===== src/rtl/instr_mem_pl_if.sv =====
// Bus bundle between the IF stage / program loader (master) and the
// pipelined instruction memory (slave).
interface instr_mem_pl_if #(
    parameter int DATA_W = 16,
    parameter int ADDR_W = 16,
    parameter int LW_W   = 9
);
    // program port
    logic              prog_en;
    logic              prog_valid;
    logic [DATA_W-1:0] prog_data;
    logic              prog_ready;
    logic              load_ovf;
    logic [LW_W-1:0]   loaded_words;

    // fetch port
    logic              fetch_req;
    logic [ADDR_W-1:0] fetch_addr;
    logic              stall;
    logic              flush;
    logic [DATA_W-1:0] instr;
    logic [ADDR_W-1:0] instr_addr;
    logic              instr_valid;
    logic              oob;

    modport master (
        output prog_en, prog_valid, prog_data,
        output fetch_req, fetch_addr, stall, flush,
        input  prog_ready, load_ovf, loaded_words,
        input  instr, instr_addr, instr_valid, oob
    );

    modport slave (
        input  prog_en, prog_valid, prog_data,
        input  fetch_req, fetch_addr, stall, flush,
        output prog_ready, load_ovf, loaded_words,
        output instr, instr_addr, instr_valid, oob
    );
endinterface


===== src/rtl/instr_mem_pl.sv =====
// Loadable instruction store with synchronous one-cycle fetch, stall/flush
// handshake and a halt word for addresses outside the loaded image.
module instr_mem_pl #(
    parameter int                DATA_W    = 16,
    parameter int                ADDR_W    = 16,
    parameter int                DEPTH     = 256,
    parameter logic [DATA_W-1:0] HALT_WORD = 16'hFFFF
) (
    input  logic          clk,
    input  logic          rst,
    instr_mem_pl_if.slave bus
);
    localparam int IDX_W = $clog2(DEPTH);
    localparam int LW_W  = IDX_W + 1;
    localparam int CMP_W = (ADDR_W > LW_W) ? ADDR_W : LW_W;

    typedef enum logic [1:0] {
        IDLE = 2'd0,
        LOAD = 2'd1,
        RUN  = 2'd2
    } state_t;

    state_t            state_reg;
    logic [LW_W-1:0]   ptr_reg;
    logic [LW_W-1:0]   loaded_reg;
    logic              ovf_reg;

    logic [DATA_W-1:0] mem [DEPTH];
    logic [DATA_W-1:0] rd_data_reg;
    logic              halt_sel_reg;
    logic              oob_reg;
    logic              valid_reg;
    logic [ADDR_W-1:0] addr_reg;

    logic              ptr_has_room;
    logic              in_range;
    logic              run_active;
    logic              capture;
    logic              release_out;
    logic              mem_we;
    logic              mem_re;
    logic [IDX_W-1:0]  wr_idx;
    logic [IDX_W-1:0]  rd_idx;

    assign ptr_has_room = (ptr_reg < LW_W'(DEPTH));

    // Both sides are zero-extended so that any address at or above DEPTH
    // (including high PC bits) falls out of range.
    assign in_range = (CMP_W'(bus.fetch_addr) < CMP_W'(loaded_reg));

    // A program request in RUN takes the edge; no fetch is captured then.
    assign run_active  = (state_reg == RUN) && !bus.prog_en;
    assign capture     = run_active && bus.fetch_req && (!bus.stall || bus.flush);
    assign release_out = run_active && !capture && (bus.flush || !bus.stall);

    assign mem_we = (state_reg == LOAD) && bus.prog_en && bus.prog_valid && ptr_has_room;
    assign mem_re = capture && in_range;
    assign wr_idx = ptr_reg[IDX_W-1:0];
    assign rd_idx = bus.fetch_addr[IDX_W-1:0];

    // Block-RAM style store: no reset, registered read with enable so the
    // output holds through stalls without an extra capture register.
    always_ff @(posedge clk) begin
        if (mem_we) begin
            mem[wr_idx] <= bus.prog_data;
        end
        if (mem_re) begin
            rd_data_reg <= mem[rd_idx];
        end
    end

    always_ff @(posedge clk or posedge rst) begin
        if (rst) begin
            state_reg    <= IDLE;
            ptr_reg      <= '0;
            loaded_reg   <= '0;
            ovf_reg      <= 1'b0;
            halt_sel_reg <= 1'b1;
            oob_reg      <= 1'b0;
            valid_reg    <= 1'b0;
            addr_reg     <= '0;
        end else begin
            case (state_reg)
                IDLE: begin
                    valid_reg <= 1'b0;
                    if (bus.prog_en) begin
                        state_reg <= LOAD;
                        ptr_reg   <= '0;
                        ovf_reg   <= 1'b0;
                    end
                end

                LOAD: begin
                    valid_reg <= 1'b0;
                    if (!bus.prog_en) begin
                        state_reg  <= RUN;
                        loaded_reg <= ptr_reg;
                    end else if (bus.prog_valid) begin
                        if (ptr_has_room) begin
                            ptr_reg <= ptr_reg + 1'b1;
                        end else begin
                            ovf_reg <= 1'b1;
                        end
                    end
                end

                RUN: begin
                    if (bus.prog_en) begin
                        state_reg  <= LOAD;
                        ptr_reg    <= '0;
                        loaded_reg <= '0;
                        ovf_reg    <= 1'b0;
                        valid_reg  <= 1'b0;
                    end else if (capture) begin
                        addr_reg     <= bus.fetch_addr;
                        valid_reg    <= 1'b1;
                        halt_sel_reg <= !in_range;
                        oob_reg      <= !in_range;
                    end else if (release_out) begin
                        valid_reg <= 1'b0;
                    end
                end

                default: begin
                    state_reg <= IDLE;
                    valid_reg <= 1'b0;
                end
            endcase
        end
    end

    assign bus.prog_ready   = (state_reg == LOAD) && ptr_has_room;
    assign bus.load_ovf     = ovf_reg;
    assign bus.loaded_words = loaded_reg;
    assign bus.instr        = halt_sel_reg ? HALT_WORD : rd_data_reg;
    assign bus.instr_addr   = addr_reg;
    assign bus.instr_valid  = valid_reg;
    assign bus.oob          = oob_reg;

endmodule


===== src/flat_wrapper.sv =====
// flat-port wrapper written by rule: the top's interface ports become plain ports
module instr_mem_pl_flat 
#(
    parameter int                DATA_W    = 16,
    parameter int                ADDR_W    = 16,
    parameter int                DEPTH     = 256,
    parameter logic [DATA_W-1:0] HALT_WORD = 16'hFFFF
)
  (clk, rst, bus_prog_en, bus_prog_valid, bus_prog_data, bus_fetch_req, bus_fetch_addr, bus_stall, bus_flush, bus_prog_ready, bus_load_ovf, bus_loaded_words, bus_instr, bus_instr_addr, bus_instr_valid, bus_oob);
  instr_mem_pl_if #(.DATA_W(DATA_W), .ADDR_W(ADDR_W), .LW_W(9)) bus_i ();
  input  logic clk;
  input  logic rst;
  input wire logic [$bits(bus_i.prog_en)-1:0] bus_prog_en;
  input wire logic [$bits(bus_i.prog_valid)-1:0] bus_prog_valid;
  input wire logic [$bits(bus_i.prog_data)-1:0] bus_prog_data;
  input wire logic [$bits(bus_i.fetch_req)-1:0] bus_fetch_req;
  input wire logic [$bits(bus_i.fetch_addr)-1:0] bus_fetch_addr;
  input wire logic [$bits(bus_i.stall)-1:0] bus_stall;
  input wire logic [$bits(bus_i.flush)-1:0] bus_flush;
  output wire logic [$bits(bus_i.prog_ready)-1:0] bus_prog_ready;
  output wire logic [$bits(bus_i.load_ovf)-1:0] bus_load_ovf;
  output wire logic [$bits(bus_i.loaded_words)-1:0] bus_loaded_words;
  output wire logic [$bits(bus_i.instr)-1:0] bus_instr;
  output wire logic [$bits(bus_i.instr_addr)-1:0] bus_instr_addr;
  output wire logic [$bits(bus_i.instr_valid)-1:0] bus_instr_valid;
  output wire logic [$bits(bus_i.oob)-1:0] bus_oob;
  assign bus_i.prog_en = bus_prog_en;
  assign bus_i.prog_valid = bus_prog_valid;
  assign bus_i.prog_data = bus_prog_data;
  assign bus_i.fetch_req = bus_fetch_req;
  assign bus_i.fetch_addr = bus_fetch_addr;
  assign bus_i.stall = bus_stall;
  assign bus_i.flush = bus_flush;
  assign bus_prog_ready = bus_i.prog_ready;
  assign bus_load_ovf = bus_i.load_ovf;
  assign bus_loaded_words = bus_i.loaded_words;
  assign bus_instr = bus_i.instr;
  assign bus_instr_addr = bus_i.instr_addr;
  assign bus_instr_valid = bus_i.instr_valid;
  assign bus_oob = bus_i.oob;
  instr_mem_pl #(.DATA_W(DATA_W), .ADDR_W(ADDR_W), .DEPTH(DEPTH), .HALT_WORD(HALT_WORD)) u_core (.clk(clk), .rst(rst), .bus(bus_i));
endmodule

===== config.mk =====
export PLATFORM = asap7
export DESIGN_NAME = instr_mem_pl_flat
export DESIGN_NICKNAME = d
export VERILOG_FILES = /design/src/rtl/instr_mem_pl_if.sv /design/src/rtl/instr_mem_pl.sv /design/src/flat_wrapper.sv
export SDC_FILE = /design/constraint.sdc
export NUM_CORES = 2
export LEC_CHECK = 0
export ABC_CLOCK_PERIOD_IN_PS = 590
export BUFFER_PORTS_ARGS = -buffer_cell BUFx2_ASAP7_75t_R
export CAP_MARGIN = 15
export CORE_MARGIN = 1.2
export CORE_UTILIZATION = 45
export CORNER = TC
export CTS_CLUSTER_DIAMETER = 50
export DETAILED_ROUTE_END_ITERATION = 7
export HOLD_SLACK_MARGIN = 6.0
export SKIP_LAST_GASP = 1
export SLEW_MARGIN = 20
export SYNTH_ARGS = -nofsm -noshare
export SYNTH_HDL_FRONTEND = slang
export SYNTH_SLANG_ARGS = --single-unit

===== constraint.sdc =====
# times in ps, capacitances in fF
create_clock -name clk -period 590 [get_ports clk]
set_clock_uncertainty 5 [all_clocks]
set_input_delay 59 -clock clk [delete_from_list [all_inputs] [get_ports clk]]
set_output_delay 59 -clock clk [all_outputs]
set_load 5 [all_outputs]

Word level (Yosys, flattened, before mapping)

Memories as Yosys holds them, arrays and structs flattened. A register that Yosys moved wholly into a read port is not among the register bits.
Cells that the tools add are included.
Widths: inputs -> output; s select.

Bits in registers: 40
RAM bits: 4096
Input bits: 39
Output and inout bits: 45
Word-level logic and storage cells: 69
Memories: 1

$add $sub $neg: 1
Magnitude comparators: 2
Equality and inequality tests: 10
Multiplexer cells: 22
Bitwise operators: 1
Reduce and logical (&&, ||, !) cells: 24

Memory list:

| memory     | words | bits a word | read ports | clocked after memory_dff | write ports | RTL line           | text |
|---|---|---|---|---|---|---|---|
| u_core.mem | 256   | 16          | 1          | 1                        | 1           | instr_mem_pl.sv:28 | `logic [DATA_W-1:0] mem [DEPTH];` |

Operators with widths:

| operator            | number |
|---|---|
| $mux 9              | 5 |
| $pmux 9 s2          | 2 |
| $lt 16x9->1         | 1 |
| $mux 16             | 1 |
| $logic_and 1x1->1   | 10 |
| $mux 1              | 10 |
| $ne 2x2->1 const B  | 5 |
| $reduce_and 5->1    | 2 |
| $add 9x1->9 const B | 1 |
| $lt 9x9->1 const B  | 1 |
| $reduce_and 3->1    | 2 |
| $logic_not 1->1     | 4 |
| $mux 2              | 2 |
| $ne 2x1->1 const B  | 2 |
| $ne 4x2->1 const B  | 1 |
| $pmux 2 s2          | 1 |
| $reduce_bool 2->1   | 2 |
| $eq 2x1->1 const B  | 1 |
| $eq 2x2->1 const B  | 1 |
| $logic_not 2->1     | 1 |
| $pmux 1 s2          | 1 |
| $reduce_and 2->1    | 1 |
| $reduce_or 2->1     | 1 |
| $logic_or 1x1->1    | 1 |
| $not 1->1           | 1 |

Depth between registers and ports, before layout

Depth after elaboration: 11
Gate-level depth with buffers: 13
Depth with buffers taken out: 8

Least setup slack after synthesis

Ideal clock, no wire load.

Path type: input port to flip-flop
From: input port bus_fetch_addr[0]
To: register u_core.rd_data_reg[10], read port of u_core.mem
Setup time: 21.5 ps
Arrival: 351.8 ps
Slack: 211.8 ps
Stages: 12
Cells stage by stage: BUFx6f > BUFx12f > BUFx12f > BUFx3 > AND2x2 > AO21x1 > AO21x1 > OA211x2 > OR3x1 > OA211x2 > OR4x1 > OAI22x1

Longest elaborated chain between the ends: 2

Ends and longest elaborated chain:

| element            | RTL line           | text |
|---|---|---|
| start: declaration | flat_wrapper.sv:17 | `input wire logic [$bits(bus_i.fetch_addr)-1:0] bus_fetch_addr;` |
| $lt 16x9->1        | instr_mem_pl.sv:49 | `assign in_range = (CMP_W'(bus.fetch_addr) < CMP_W'(loaded_reg));` |
| $logic_and 1x1->1  | instr_mem_pl.sv:57 | `assign mem_re = capture && in_range;` |
| end: declaration   | instr_mem_pl.sv:29 | `logic [DATA_W-1:0] rd_data_reg;` |

Several ways; a longest one is shown, not always the timed one.
A chain may end at the register's enable or synchronous reset.

Final worst setup path

From: register u_core.state_reg[0]
To: memory u_core.mem[67][2]

Longest elaborated chain between the ends: 6

Ends and longest elaborated chain:

| element                        | RTL line           | text |
|---|---|---|
| start: declaration             | instr_mem_pl.sv:23 | `state_t state_reg;` |
| start signal: assignment       | instr_mem_pl.sv:74 | `state_reg <= IDLE;` |
| start signal: assignment       | instr_mem_pl.sv:87 | `state_reg <= LOAD;` |
| start signal: assignment       | instr_mem_pl.sv:96 | `state_reg <= RUN;` |
| $eq 2x1->1                     | instr_mem_pl.sv:56 | `assign mem_we = (state_reg == LOAD) && bus.prog_en && bus.prog_valid && ptr_has_room;` |
| $logic_and 1x1->1 (3 in a row) | instr_mem_pl.sv:56 |  |
| $mux 1                         | instr_mem_pl.sv:64 | `if (mem_we) begin` |
| $mux 1 (not written as such)   | instr_mem_pl.sv:65 | `mem[wr_idx] <= bus.prog_data;` |
| end: declaration               | instr_mem_pl.sv:28 |  |

Every way passes these cells.

==> impl_metrics.py <==
metrics = {
    "critical_path": {
        "end_kind": "flop",
        "cp-start-kind": "flop",
        "critPathTopFamily": "simple AND/OR/NAND/NOR gates",
        "critPathSlowestCell": "AND2x2",
        "critPathMaxFanout": 32,
        "critPathBufInv": 1,
        "cp.arrival_ps": 647,
        "path_cells": "INVx2, AND3x2, AND3x2, AND3x1, AND3x1, AND2x2, NOR2x1, AO21x1",
        "crit_type": "flop to flop",
        "critPathMaxStageDelay_ps": 94,
        "required_ps": 712,
    },
    "synth": {
        "async_flop_share_pct": 0.963,
        "synth-warning-count": 1,
        "syn-mean-instance-area_um2": 0.130,
        "syn_area_um2": 2780,
        "synth_seq_cells": 4152,
        "synthDistinctLibCells": 49,
        "ys_seq_area_share_pct": 43.7,
        "syn_inst": 21400,
        "synthFlopType": "DFFHQNx1",
    },
    "routing": {
        "route.m3.wl_mm": 37.8,
        "vias": 192000,
        "dr_wl_m4_mm": 8.03,
        "drt-initial-drc-count": 4696,
        "routed_wl_mm": 78.1,
        "viasPerCell": 8.87,
        "wl_per_cell_um": 3.61,
        "first_pass_iters": 5,
        "antenna_left": 0,
        "drc": 0,
        "wl_m2_mm": 30.7,
    },
    "sta": {
        "tightest_slew_ps": 283,
        "tns_ps": 0,
        "rsz0062_at_grt": "no",
        "hold_viol": 0,
        "slew_headroom_pct": 11.6,
        "max_freq_mhz": 1900,
        "fin_crit_ps": 525,
        "setup_viol": 0,
        "fin_crit_sh_pct": 89.1,
        "slew_viol_final": 0,
    },
    "clocking": {
        "cts-root-buf": "BUFx16f",
        "clk_latency_ps": 141,
        "cts_tree": "built",
        "clk_pin_slew_ps": 19,
        "cts_max_level": 4,
        "cts_made_buffers": 226,
        "cts.sinks": 4152,
        "clockBufferDepth": 4,
    },
    "grt": {
        "grt_pass1_vias": 159000,
        "grt_max_degree": 98,
        "grt_pass1_wl_mm": 108,
        "overflow": 0,
        "grt.total_usage_pct": 13.6,
    },
    "run_status": {
        "status": "finished clean",
    },
    "hold_path": {
        "min_path_type": "primary input to flop",
    },
    "cells_and_area": {
        "post-route-util_pct": 46.7,
        "multi_input_area_um2": 1360,
        "register_area_um2": 1210,
        "nNetsFinal": 20500,
        "syn_to_final_growth_pct": 3.40,
        "fill_cells": 30100,
        "antenna_cells": 0,
        "final_cells": 21700,
        "largest_reg_flops": 4096,
        "stdcell_area_um2": 2870,
        "drive_gt1_share_pct": 21.0,
    },
    "pwr": {
        "p_leak_nw": 2760,
        "p_per_area_nw_per_um2": 6200,
        "vdd_drop_max_mv": 4.17,
    },
    "placement": {
        "io_buffers": 83,
        "finalWeightedCongestion": 0.592,
        "placement.cell_area_um2": 2730,
        "dp_hpwl_mm": 47.8,
        "dp.cells": 21000,
    },
    "floorplanning": {
        "rows": 290,
        "fp.dieW_um": 81.0,
        "ios": 84,
        "initial_core_util_pct": 45.2,
        "core_um2": 6150,
        "die-area_um2": 6560,
        "die_y_um": 81.0,
    },
    "job": {
        "max_cap_viol_count": 0,
    },
}
## cells by family after synthesis
logic type,share of synthesized area (%)
buffers and inverters,7.26
DFF,43.7
xor gates and xnor gates,0.00577
other,0.00157
and+or+nand+nor,22.2
AOI/OAI and AO/OA,26.8
## worst reg2reg max path: cells and delay by family (launching register included)
family,cells,stage delay [ps]
simple gates,6,373
flops,1,88
compound gates,1,28
buf+inv,1,18
## through the flow
step	total power, W	hold slack (ps)	setup slack (ps)
after floorplan	0.00994	46.3	212
after global placement	0.0103	49.3	19.1
after detailed placement	0.0103	48.2	21.5
after CTS	0.0178	6.72	64.2
after global routing	0.0181	14.1	53.7
final	0.0178	28.5	64.6
## cells in the final DEF, fill, tap and decap left out, types with 25 or more instances in the layout
cell         synthesis  final
AO21x1            5157   5157
DFFHQNx1          4112   4112
NOR2x1            4106   4106
OA211x2           1108   1108
AND2x2             938    938
NAND2x1            861    861
INVx1              775    773
OR2x2              445    445
BUFx3              316    419
AOI211x1           323    323
BUFx2             1667    274
BUFx24               0    233
BUFx6f              57    217
OR4x1              171    171
OAI21x1            170    170
AND3x1             165    165
OA33x2             135    135
OAI22x1            134    134
OA21x2             107    107
AND3x4              80     80
BUFx10               0     76
AOI21x1             60     60
OR3x1               59     59
AO221x1             58     58
BUFx4f              80     48
AO32x1              43     43
AND2x4              40     40
DFFASRHQNx1         40     40
TIEHIx1              1     40
INVx3                1     36
OA22x2              34     34
AO33x2              25     25
## final cells by class
type,count,share of cell area (%)
timing repair buffer,945,3.50
clock buffer,370,4.25
inverter,779,1.20
tie,40,0.0609
sequential,4152,42.3
tap,1018,1.03
clock inverter,52,0.258
multi-input combinational,14300,47.4
## metal layers
layer	part of all wire [%]	GRT usage, %	vias to the layer above
M2	39	32.9	110000
M1	-	-	69900
M7	0	0	-
M3	48	28.0	10800
M4	10	3.14	819
M5	2.0	1.71	18
M6	0.027	0	0
## worst paths after layout
kind                            slack [ps]  depth (start not counted)              startpoint                        end
worst max-delay path                    65                          8     u_core.state_reg[0]          u_core.mem[67][2]
min in group asynchronous               53                          9                     rst  u_core.bus.instr_addr[12]
max in group asynchronous              455                          9                     rst        u_core.halt_sel_reg
worst min-delay path                    28                          5        bus_prog_data[4]         u_core.mem[231][4]
worst max register to register          65                          8     u_core.state_reg[0]          u_core.mem[67][2]
worst min register to register          49                          1  u_core.rd_data_reg[10]     u_core.rd_data_reg[10]
## synthesized netlist by cell type (all sizes together) (58+ instances only)
cell       n  area [um^2]
AND3     247         31.0
INV      779         34.1
DFFHQN  4112         1200
BUF     2123          168
OR2      445         38.9
NAND2    862         75.5
AND2     978         87.9
AOI21     60         7.00
OAI22    134         19.5
OR3       60         5.26
AOI211   323         56.5
OAI21    170         19.8
OR4      171         17.5
OA21     107         10.9
AO21    5157          451
OA211   1108          129
AO221     58         8.46
OA33     135         19.7
NOR2    4106          359
## repair_timing
item,CTS,global route
hold endpoints to repair,1428,0
setup buffers,0,0
hold buffers,183,0
## power breakdown
group          total, W  switching, W  leakage (nW)  internal, W
clock network   0.00772       0.00310           201      0.00462
registers       0.00856     0.0000790           877      0.00848
logic           0.00153      0.000926          1680     0.000597
(Power assumes the default switching activity.)
